File: config.mk
export PLATFORM = asap7
export DESIGN_NAME = xor8_stream_unit
export DESIGN_NICKNAME = d
export VERILOG_FILES = /design/src/rtl/xor8_stream_unit.sv
export SDC_FILE = /design/constraint.sdc
export NUM_CORES = 1
export LEC_CHECK = 0
export ABC_AREA = 1
export BUFFER_PORTS_ARGS = -buffer_cell BUFx4_ASAP7_75t_R
export CORE_MARGIN = 1.5
export CORE_UTILIZATION = 55
export CORNER = TC
export CTS_BUF_LIST = BUFx4_ASAP7_75t_R
export DETAILED_ROUTE_END_ITERATION = 8
export MAX_ROUTING_LAYER = M5
export PLACE_DENSITY = 0.9
export SLEW_MARGIN = 10
export SYNTH_ARGS = -nofsm -noshare
export SYNTH_HDL_FRONTEND = slang
export SYNTH_SLANG_ARGS = --single-unit
File: constraint.sdc
# times in ps, capacitances in fF
create_clock -name clk -period 390 [get_ports clk]
set_input_delay 39 -clock clk [delete_from_list [all_inputs] [get_ports clk]]
set_output_delay 39 -clock clk [all_outputs]
set_load 0.5 [all_outputs]
File: src/rtl/xor8_stream_unit.sv
// Handshaked XOR responder: computes a ^ b with zero/parity flags and
// returns results in acceptance order through a small result FIFO.
module xor8_stream_unit #(
    parameter int WIDTH = 8,
    parameter int DEPTH = 4
) (
    input  logic                     clk,
    input  logic                     rst,
    input  logic                     in_valid,
    output logic                     in_ready,
    input  logic [WIDTH-1:0]         in_a,
    input  logic [WIDTH-1:0]         in_b,
    output logic                     out_valid,
    input  logic                     out_ready,
    output logic [WIDTH-1:0]         out_z,
    output logic                     out_zero,
    output logic                     out_parity,
    output logic [$clog2(DEPTH):0]   fill,
    output logic [15:0]              done_cnt
);

    localparam int PW = $clog2(DEPTH);
    localparam int EW = WIDTH + 2;
    localparam logic [PW:0] FULL = (PW+1)'(DEPTH);

    logic [EW-1:0] mem_q [DEPTH];

    logic [PW-1:0] wr_ptr_q, wr_ptr_d;
    logic [PW-1:0] rd_ptr_q, rd_ptr_d;
    logic [PW:0]   fill_q, fill_d;
    logic [15:0]   done_q, done_d;

    logic             push, pop;
    logic [WIDTH-1:0] z_new;
    logic [EW-1:0]    entry_new;
    logic [EW-1:0]    head;

    assign in_ready  = (fill_q != FULL);
    assign out_valid = (fill_q != '0);
    assign push      = in_valid & in_ready;
    assign pop       = out_valid & out_ready;

    assign z_new     = in_a ^ in_b;
    assign entry_new = {z_new, ~|z_new, ^z_new};

    always_comb begin
        wr_ptr_d = wr_ptr_q;
        rd_ptr_d = rd_ptr_q;
        fill_d   = fill_q;
        done_d   = done_q;
        if (push) begin
            wr_ptr_d = wr_ptr_q + 1'b1;
        end
        if (pop) begin
            rd_ptr_d = rd_ptr_q + 1'b1;
            done_d   = done_q + 16'd1;
        end
        unique case ({push, pop})
            2'b10:   fill_d = fill_q + 1'b1;
            2'b01:   fill_d = fill_q - 1'b1;
            default: fill_d = fill_q;
        endcase
    end

    always_ff @(posedge clk) begin
        if (rst) begin
            wr_ptr_q <= '0;
            rd_ptr_q <= '0;
            fill_q   <= '0;
            done_q   <= '0;
        end else begin
            wr_ptr_q <= wr_ptr_d;
            rd_ptr_q <= rd_ptr_d;
            fill_q   <= fill_d;
            done_q   <= done_d;
        end
    end

    // Storage needs no reset: its contents are only visible while fill != 0.
    always_ff @(posedge clk) begin
        if (push && !rst) begin
            mem_q[wr_ptr_q] <= entry_new;
        end
    end

    assign head       = out_valid ? mem_q[rd_ptr_q] : '0;
    assign out_z      = head[EW-1:2];
    assign out_zero   = head[1];
    assign out_parity = head[0];
    assign fill       = fill_q;
    assign done_cnt   = done_q;

endmodule

# After elaboration in Yosys (flattened, before gate mapping)
# Memory sizes are Yosys's and may differ from the RTL's. A register that Yosys moved wholly into a read port is not among the register bits.
# Cells that the tools add are included.
# classes
muxes	6
bitwise	3
add_sub_neg	5
reduce_logical	7
eq_ne	3
# ops
op	count
16-bit by 1-bit adder with 16-bit output (second input constant)	1
10-bit 2-to-1 mux	1
8-bit OR reduction	1
8-bit parity	1
8-bit XOR	1
3-bit one-hot mux with 2 select lines	1
2-bit by 1-bit adder with 2-bit output (second input constant)	2
2-bit 2-to-1 mux	2
3-bit by 1-bit adder with 3-bit output (second input constant)	1
3-bit != test (second input constant)	1
3-bit nonzero test	1
3-bit by 1-bit subtractor with 3-bit output (second input constant)	1
1-bit AND	2
2-bit by 1-bit == test with 1-bit output (second input constant)	1
2-bit == test (second input constant)	1
1-bit logical NOT	2
1-bit 2-to-1 mux	2
2-bit nonzero test	1
1-bit logical AND	1
# word_totals
inputBits	20
n_memories	1
ramBits	40
elab_cells	29
ff_bits	23
output_inout_bits	31
# mem_list
memory	words	word_bits	read_ports	rd_ports_with_merged_regs	wr	line	rtl
mem_q	4	10	1	1	1	26	logic [EW-1:0] mem_q [DEPTH];

# Logic depth before layout (Yosys ltp)
# Gate-level depths: netlist (run 1).
# depth
ltp_word	5
ltp_mapped	8
depth_no_buf	8

# Worst setup path after synthesis (run 1)
# No wires, ideal clock.
# synth_path
path_kind	register to register
start	reg fill_q[0], in the netlist fill[0]
end	reg done_q[9], in the netlist done_cnt[9]
arrival_ps	267.3
path_slack_ps	102.5
path_buffers	0
t_required_ps	369.8
period_less_slack_ps	287.5
stages_incl_launch_ff	8
setup_time_ps	20.2
cell_sequence	DFFHQNx1 > NAND2x2 > OAI21x1 > NOR3x2 > NAND2x2 > NOR2x1 > INVx2 > AND3x2
# synth_between
elab_chain_cells	2
# synth_lines
element	line	rtl
start: declaration	30	logic [PW:0] fill_q, fill_d;
start signal: assignment	74	fill_q <= fill_d;
3-bit nonzero test	39	assign out_valid = (fill_q != '0);
1-bit AND	41	assign pop = out_valid & out_ready;
end signal: assignment	75	done_q <= done_d;
end: declaration	31	logic [15:0] done_q, done_d;
# No other way between the ends.
# A chain may end at the register's enable or synchronous reset.

==> impl_metrics.yaml, run 1 <==
power:
  max-vdd-ir-drop_v: 0.00304
  p_seq_share_pct: 50.4
  p_per_area_mw_per_mm2: 10900
  p_sw_uw: 198
  p_int_uw: 422
  power_frac_comb_pct: 29.6
  p_leak_uw: 0.0498
  switching_share_pct: 31.9
  clkPwrFrac_pct: 19.9
  power_uw: 620
timing:
  fmax_mhz: 2880
  clock_skew_ps: 4.90
  rsz0062_at_grt: "false"
  drv_slew: 0
  min_period_ps: 347
  holdWs_ps: 15.4
  hold_viol: 0
  setup_viol: 0
  finalSetupTns_ps: 0
  period_share_pct: 89.0
  maxSlewHeadroom_pct: 52.0
  worst_slew_pin_slew_ps: 154
grt:
  grt_pass1_wl_mm: 1.40
  globalRouteTotalUtil_pct: 9.17
  gr-total-overflow: 0
  grt_pass1_vias: 3073
  grt_max_degree: 21
clock_tree:
  ctsHoldBuffers: 1
  clk_latency_ps: 63
  cts_buffers: 9
  cts_tree: "built"
  clock_path_buffers: 2
  cts_setup_buffers: 0
  cts_num_sinks: 65
  ctsResizeCount: 0
  ctsHtreeMaxLevel: 3
  cts_root_buf: "BUFx4"
  path_clk_slew_ps: 24
synthesis:
  synth_cells: 381
  syn-cell-area_sq_um: 48.9
  ys_types: 27
  synth_area_leaders: "DFFHQNx1 (39%), NAND2x1 (9.7%), OAI21x1 (9.5%)"
  synth-seq-cells: 65
  ys_warn_count: 1
  ys_seq_area_share_pct: 38.7
  yosysTopAreaCell: "DFFHQNx1"
  synth_top_area_share_pct: 38.7
  yosysMostFrequentCell: "DFFHQNx1"
  synth_flop_cell: "DFFHQNx1"
  async_flop_share_pct: 0
  syn_area_per_cell_sq_um: 0.128
  synth_comb_area_leader: "compound AO/OA/AOI/OAI gates"
  synth_fa_ha_area_share_pct: 0
  syn-num-nets: 401
  synth_xor_xnor_area_share_pct: 5.57
  synth_common_cells: "DFFHQNx1 (65), NAND2x1 (54), AO21x1 (42), INVx1 (40), OAI21x1 (40)"
  synth_compound_area_share_pct: 25.2
  yosys.area_share.simple_pct: 23.9
routing:
  wirelength_microns: 847
  route.vias.total: 3203
  viasPerCell: 6.31
  ant_nets: 0
  first_pass_iters: 2
  drc: 0
  route.detailed.wl_per_inst_microns: 1.67
  drt_iter0_drc: 51
setup_path:
  timing.critical_path.mode_cell: "AO21x1"
  end_kind: "output port"
  reg2reg_setup_slack_ps: 68
  criticalPathCategory: "flop to output port"
  ff2ff_path_depth: 8
  critPathSlowestCell: "DFFHQNx1"
  path_cells: "INVx1, AO21x1, AO21x1, AOI21x1, BUFx4"
  crit_path_start_kind: "flop"
  r2r-start: "fill[0]$_SDFFE_PP0P_"
  worst_r2r_endpoint: "mem_q[1][5]$_DFFE_PP_"
  worst-endpoint-arrival_ps: 308
  cp.required_ps: 351
  critPathMaxFanout: 11
  max_stage_delay_ps: 88
layout:
  seqCellArea_sq_um: 19.0
  final_util_pct: 66.1
  diodes: 0
  num-fill-cells: 458
  layout-drive-gt1-share_pct: 28.0
  final_cell_area_sq_um: 57.0
  nets: 455
  multi_input_area_sq_um: 26.7
  syn2layout_area_growth_pct: 16.5
placement:
  dpl-instance-area_sq_um: 55.5
  portBuffers: 50
  place_hpwl_microns: 669
  gp_congestion: 0.561
die:
  die-area_sq_um: 155
  fp.dieH_microns: 12.4
  rows: 34
  ios: 51
  core-area_sq_um: 86.3
  die_x_microns: 12.4
  start_util_pct: 56.7
worst_hold_path:
  min-delay-start: "rst"
  min_path_type: "input pin to flop"
  hold_path_depth: 3
  hold_path_end: "done_cnt[14]$_SDFFE_PP0P_"
run:
  cap_violations: 0
run_status:
  status: "finished, final reports clean"
## worst max-delay path, delay by kind of cell (launching register included)
kind / cells / cell delay (ps)
buf+inv: 2 / 86
compound gates: 3 / 71
flops: 1 / 88
## through the flow
step / instances / setup WS, ps
floorplan: 381 / 102
global placement: 491 / 78.5
detailed placement: 491 / 68.5
CTS: 508 / 40.4
global route: 508 / 29.1
finish: 508 / 42.8
## cell type report
class	count	area share, %
clock buffer	10	1.79
clock inverter	6	0.716
inverter	44	3.51
multi-input combinational	256	46.9
sequential	65	33.3
tap	68	3.48
timing repair buffer	59	10.3
## power by group through the flow
stage | logic [uW] | registers [uW] | clock network [uW]
finish | 184 | 313 | 123
global route | 194 | 316 | 131
global placement | 182 | 320 | 0
CTS | 185 | 313 | 124
detailed placement | 184 | 321 | 0
floorplan | 143 | 316 | 0
## logic make-up (layout without fill, tap and decap cells)
family / count (synthesis) / count (layout)
AO/OA/AOI/OAI: 115 / 115
XOR/XNOR: 17 / 17
buffers and inverters: 60 / 119
flip-flops: 65 / 65
AND/OR/NAND/NOR: 124 / 124
## worst max-delay path by stage
stage	from	end	slack (ps)	cells after the start
2_1_floorplan	fill[0]$_SDFFE_PP0P_	done_cnt[9]$_SDFFE_PP0P_	102	7
5_1_grt	flop	out_z[7]	29	5
4_1_cts	flop	out_z[2]	40	5
3_3_place_gp	fill[0]$_SDFFE_PP0P_	mem_q[1][8]$_DFFE_PP_	78	8
6_report	flop	out_z[2]	43	5
3_5_place_dp	fill[0]$_SDFFE_PP0P_	mem_q[1][8]$_DFFE_PP_	68	8
## cell usage in the layout (no fill, tap or decap), types with 8 or more instances in the layout
cell type  count
DFFHQNx1      65
BUFx4         60
NAND2x1       54
AO21x1        42
INVx1         40
OAI21x1       40
NOR2x1        27
AOI21x1       24
XOR2x2        16
AND3x1        15
BUFx3          8
## metal layers
layer  global-route usage (%)  vias to the layer above  wire length (microns)
M7                          -                        -                      0
M6                          -                        0                      0
M5                       2.64                        0                     39
M4                       2.33                       37                     68
M3                       14.0                      139                    402
M2                       15.4                     1689                    336
M1                          -                     1338                      -
## flip-flops by register name, indices dropped and copies added (netlist names), named ones only
register / cells
done_cnt: 16
fill: 3
mem_q: 40
rd_ptr_q: 2
wr_ptr_q: 2
(Power assumes the default switching activity.)
==> inputs of run 2 (changes only) <==
--- a/config.mk
+++ b/config.mk
@@ -5,7 +5,6 @@
 export SDC_FILE = /design/constraint.sdc
 export NUM_CORES = 1
 export LEC_CHECK = 0
-export ABC_AREA = 1
 export BUFFER_PORTS_ARGS = -buffer_cell BUFx4_ASAP7_75t_R
 export CORE_MARGIN = 1.5
 export CORE_UTILIZATION = 55
==> run 2 against run 1 <==
Effect of this change: non-clock buffer count is 6 lower; critical path depth is 1 lower; hold slack worse by 12 ps; first-iteration DRC count is 73% higher; power is 0.91% higher; synthesized cell count is 6.3% lower; register-to-register slack better by 5 ps; largest cell class unchanged.
==> impl_metrics.yaml, run 2 <==
run_status:
  status: "finished, final reports clean"
run:
  cap_violations: 0
layout:
  top_register: "mem_q"
  diodes: 0
  fin_cells: 472
  nets: 423
  largest_reg_flops: 40
  final_common_cell: "NAND2x1"
  layout-drive-gt1-share_pct: 42.9
  final_cell_mix: "NAND2x1 (69), DFFHQNx1 (65), BUFx4 (59), OA21x2 (50), INVx1 (46)"
  syn2layout_area_growth_pct: 15.5
grt:
  grt_max_degree: 41
  gr-usage-m4_pct: 2.10
  grt-busiest-layer: "M2"
  grt_util_m3_pct: 13.2
  globalRouteTotalUtil_pct: 8.77
  grt_pass1_vias: 2961
  use_m2_pct: 15.1
  grt_pass1_wl_mm: 1.32
  gr-total-overflow: 0
clock_tree:
  cts_buffers: 9
  ctsHoldBuffers: 0
  ctsResizeCount: 0
  cts_setup_buffers: 0
  cts_num_sinks: 65
  clock_path_buffers: 2
  path_clk_slew_ps: 21
  cts_root_buf: "BUFx4"
  cts_tree: "built"
  ctsHtreeMaxLevel: 3
  clk_latency_ps: 60
synthesis:
  synth_cells: 357
  syn-num-nets: 377
  ys_warn_count: 1
  syn_area_per_cell_sq_um: 0.130
  syn-cell-area_sq_um: 46.2
  synth_top_area_share_pct: 41.0
  synth_flop_cell: "DFFHQNx1"
  yosysTopAreaCell: "DFFHQNx1"
  ys_types: 24
  async_flop_share_pct: 0
  synth_area_leaders: "DFFHQNx1 (41%), NAND2x1 (13%), OA21x2 (11%)"
  yosysMostFrequentCell: "NAND2x1"
  synth_common_cells: "NAND2x1 (69), DFFHQNx1 (65), OA21x2 (50), INVx1 (46), OA211x2 (20)"
  synth-seq-cells: 65
  ys_seq_area_share_pct: 41.0
worst_hold_path:
  min_path_type: "input pin to flop"
  hold_path_depth: 2
timing:
  hold_viol: 0
  clock_skew_ps: 2.88
  drv_slew: 0
  setup_viol: 0
  period_share_pct: 87.1
  holdWs_ps: 3.75
  layout_setup_ws_ps: 50.2
  maxSlewHeadroom_pct: 44.3
  finalSetupTns_ps: 0
  worst_slew_pin_slew_ps: 178
  min_period_ps: 340
  fmax_mhz: 2940
  rsz0062_at_grt: "false"
power:
  max-vdd-ir-drop_v: 0.00353
  p_per_area_mw_per_mm2: 11700
  p_leak_uw: 0.0481
die:
  fp.dieH_microns: 12.2
  start_util_pct: 56.9
  ios: 51
  core-area_sq_um: 81.3
  rows: 33
  die_x_microns: 12.2
  die-area_sq_um: 148
placement:
  place_hpwl_microns: 561
  pre_cts_ws_ps: 73.6
  place_inst: 458
  portBuffers: 50
  gp_congestion: 0.583
routing:
  drt_iter0_drc: 88
  route.vias.total: 3057
  ant_nets: 0
  first_pass_iters: 3
  drc: 0
  route.detailed.wl_per_inst_microns: 1.67
  wirelength_microns: 789
  viasPerCell: 6.48
setup_path:
  crit_cells: 4
  worst-endpoint-arrival_ps: 301
  ff2ff_path_depth: 6
  cpLargestDelayFamily: "flip-flops"
  max_stage_delay_ps: 85
  cp_num_buf_inv: 2
  crit_path_start_kind: "flop"
  criticalPathCategory: "flop to output port"
  path_cells: "INVx1, OA211x2, OA21x2, BUFx4"
  end_kind: "output port"
  critPathMaxFanout: 11
  cp.required_ps: 351
  critPathSlowestCell: "DFFHQNx1"
-- run 2: cell count changes after synthesis, moves of 5 or more --
| cell | change |
|---|---|
| BUFx2 | +5 |
| AO21x1 | -41 |
| XOR2x2 | -6 |
| NAND2x2 | -5 |
| XNOR2x2 | +13 |
| OA211x2 | +19 |
| NOR2x2 | -5 |
| OA21x2 | +46 |
| AOI21x1 | -22 |
| NAND2x1 | +15 |
| INVx1 | +6 |
| OAI21x1 | -34 |
| OR4x1 | +15 |
| NOR2x1 | -23 |
-- run 2: per-stage QoR --
stage | power, uW | util, % | area (sq um)
after detailed placement | 520 | 64.1 | 52.1
after global placement | 516 | 64.1 | 52.1
after CTS | 627 | 65.6 | 53.4
final | 625 | 65.6 | 53.4
after global routing | 646 | 65.6 | 53.4
after floorplan | 479 | - | 46.2
-- run 2: power breakdown --
group | switching (uW) | total, uW | internal, uW
sequential | 36.3 | 308 | 272
clock | 68.5 | 114 | 45.5
combinational | 71.7 | 203 | 131
-- run 2: final timing paths --
path | from | endpoint | slack, ps
worst max register to register | fill[1]$_SDFFE_PP0P_ | fill[0]$_SDFFE_PP0P_ | 73
worst min-delay path | rst | fill[1]$_SDFFE_PP0P_ | 4
worst min register to register | done_cnt[13]$_SDFFE_PP0P_ | done_cnt[13]$_SDFFE_PP0P_ | 57
worst max-delay path | flop | out_zero | 50
-- run 2: layout make-up --
type                            instances  area, sq um
Clock buffer                            9        0.919
Inverter                               46         2.01
Clock inverter                          5        0.321
Sequential cell                        65         19.0
Timing Repair Buffer                   53         5.37
Fill cell                             431         27.9
Multi-Input combinational cell        228         23.9
Tap cell                               66         1.92
-- run 2: per-layer routing --
| layer | routed length, microns | vias up |
|---|---|---|
| M7 | 0 | - |
| M6 | 0 | 0 |
| M5 | 30 | 0 |
| M4 | 60 | 28 |
| M3 | 384 | 142 |
| M2 | 314 | 1627 |
| M1 | - | 1260 |
-- run 2: kinds of logic (layout without fill, tap and decap cells) --
kind of cell | Yosys count | in the layout | share of synthesized area, %
flops | 65 | 65 | 41.0
simple gates | 121 | 121 | 23.5
compound gates | 82 | 82 | 19.4
buf+inv | 64 | 113 | 7.35
xor+xnor | 25 | 25 | 8.70
-- run 2: worst register-to-register path, stage delays in order, from the launching register on --
cell and delay, ps:
DFFHQNx1 79, AND3x2 42, INVx1 43, NAND2x1 50, XNOR2x2 44, XNOR2x2 28, AND2x2 19
==> inputs of run 3 (changes only) <==
--- a/config.mk
+++ b/config.mk
@@ -13,7 +13,7 @@
 export DETAILED_ROUTE_END_ITERATION = 8
 export MAX_ROUTING_LAYER = M5
 export PLACE_DENSITY = 0.9
-export SLEW_MARGIN = 10
+export RECOVER_POWER = 25
 export SYNTH_ARGS = -nofsm -noshare
 export SYNTH_HDL_FRONTEND = slang
 export SYNTH_SLANG_ARGS = --single-unit
==> run 3 against run 2 <==
Effect of this change: setup slack hardly changed; final cell count stayed put; global-route usage stayed put; via count stayed put; first-iteration DRC count stayed put; sequential share of layout area hardly changed; final area hardly changed; largest power group unchanged; count of clock-buffer cells in the layout stayed put; combinational power hardly changed; clock skew stayed put; die area stayed put; core utilization hardly changed.
==> impl_metrics.yaml, run 3 (synthesis gave the netlist of run 2 again) <==
die:
  die_x_microns: 12.2
  fp.dieH_microns: 12.2
  ios: 51
  rows: 33
  core-area_sq_um: 81.3
  die-area_sq_um: 148
  start_util_pct: 56.9
routing:
  first_pass_iters: 3
  drt_iter0_drc: 88
  ant_nets: 0
  route.detailed.wl_per_inst_microns: 1.67
  viasPerCell: 6.48
  drc: 0
  route.vias.total: 3057
  wirelength_microns: 789
power:
  max-vdd-ir-drop_v: 0.00353
  power_frac_comb_pct: 32.4
  power_uw: 625
  clkPwrFrac_pct: 18.2
  p_seq_share_pct: 49.4
  p_leak_uw: 0.0481
  p_int_uw: 448
  switching_share_pct: 28.2
  p_per_area_mw_per_mm2: 11700
  p_sw_uw: 176
clock_tree:
  cts_setup_buffers: 0
  cts_num_sinks: 65
  path_clk_slew_ps: 21
  cts_root_buf: "BUFx4"
  cts_buffers: 9
  ctsResizeCount: 0
  cts_tree: "built"
  clock_path_buffers: 2
  clk_latency_ps: 60
  ctsHoldBuffers: 0
  ctsHtreeMaxLevel: 3
grt:
  grt_pass1_vias: 2961
  grt_pass1_wl_mm: 1.32
  globalRouteTotalUtil_pct: 8.77
  grt_max_degree: 41
  gr-total-overflow: 0
layout:
  layout-drive-gt1-share_pct: 42.6
  final_cell_mix: "NAND2x1 (69), DFFHQNx1 (65), BUFx4 (59), OA21x2 (50), INVx1 (46)"
  diodes: 0
  top_register: "mem_q"
  nets: 423
  multi_input_area_sq_um: 23.9
  largest_reg_flops: 40
  seqCellArea_sq_um: 19.0
  num-fill-cells: 432
  syn2layout_area_growth_pct: 15.4
  final_common_cell: "NAND2x1"
  final_util_pct: 65.6
timing:
  holdWs_ps: 3.75
  fmax_mhz: 2940
  finalSetupTns_ps: 0
  setup_viol: 0
  clock_skew_ps: 2.88
  rsz0062_at_grt: "false"
  hold_viol: 0
  period_share_pct: 87.1
  worst_slew_pin_slew_ps: 178
  drv_slew: 0
  min_period_ps: 340
  layout_setup_ws_ps: 50.2
  maxSlewHeadroom_pct: 44.3
setup_path:
  worst-endpoint-arrival_ps: 301
  cp.required_ps: 351
  criticalPathCategory: "flop to output port"
  end_kind: "output port"
  path_cells: "INVx1, OA211x2, OA21x2, BUFx4"
  critPathMaxFanout: 11
  cp_num_buf_inv: 2
  critPathSlowestCell: "DFFHQNx1"
  max_stage_delay_ps: 85
  r2r-start: "fill[1]$_SDFFE_PP0P_"
  cpLargestDelayFamily: "flip-flops"
  crit_path_start_kind: "flop"
placement:
  portBuffers: 50
  place_hpwl_microns: 561
  pre_cts_ws_ps: 73.6
  gp_congestion: 0.583
worst_hold_path:
  min-delay-start: "rst"
  min_path_type: "input pin to flop"
run:
  cap_violations: 0
run_status:
  status: "finished, final reports clean"
## run 3: changes by cell type in the layout (fill, tap and decap cells not counted)
cell    change
AND3x1      +1
AND3x2      -1
## run 3: power groups by stage
stage | Clock (uW) | Sequential, uW | Combinational (uW)
after floorplan | 0 | 312 | 168
after global routing | 121 | 311 | 213
after detailed placement | 0 | 316 | 203
final | 114 | 308 | 203
after global placement | 0 | 316 | 200
after CTS | 115 | 309 | 204
## run 3: path summary, 6_finish.rpt
kind	end	cells past startpoint	slack [ps]
min	fill[1]$_SDFFE_PP0P_	2	4
min reg2reg	done_cnt[13]$_SDFFE_PP0P_	1	57
max	out_zero	4	50
max reg2reg	fill[0]$_SDFFE_PP0P_	6	70
## run 3: layout make-up
class,instances,share of cell area (%)
clock inverters,5,0.601
well taps,66,3.61
flip-flops and latches,65,35.5
multi-input cells,228,44.7
clock buffers,9,1.72
inverters,46,3.77
repair buffers,53,10.1
## run 3: worst reg2reg max path: stages, from the launching register on
cell,delay [ps]
DFFHQNx1,79
AND3x1,42
INVx1,46
NAND2x1,50
XNOR2x2,44
XNOR2x2,28
AND2x2,19
## run 3: through the flow
stage,cells,area (sq um)
final,472,53.4
after floorplan,357,46.2
after CTS,472,53.4
after global placement,458,52.1
after global routing,472,53.4
after detailed placement,458,52.1
## run 3: layer usage
layer	part of all wire [%]	routed length (microns)	global-route usage (%)	vias up
M7	0	0	-	-
M6	0	0	-	0
M5	3.8	30	2.52	0
M4	7.6	60	2.10	28
M3	49	384	13.2	142
M2	40	314	15.1	1627
M1	-	-	-	1260
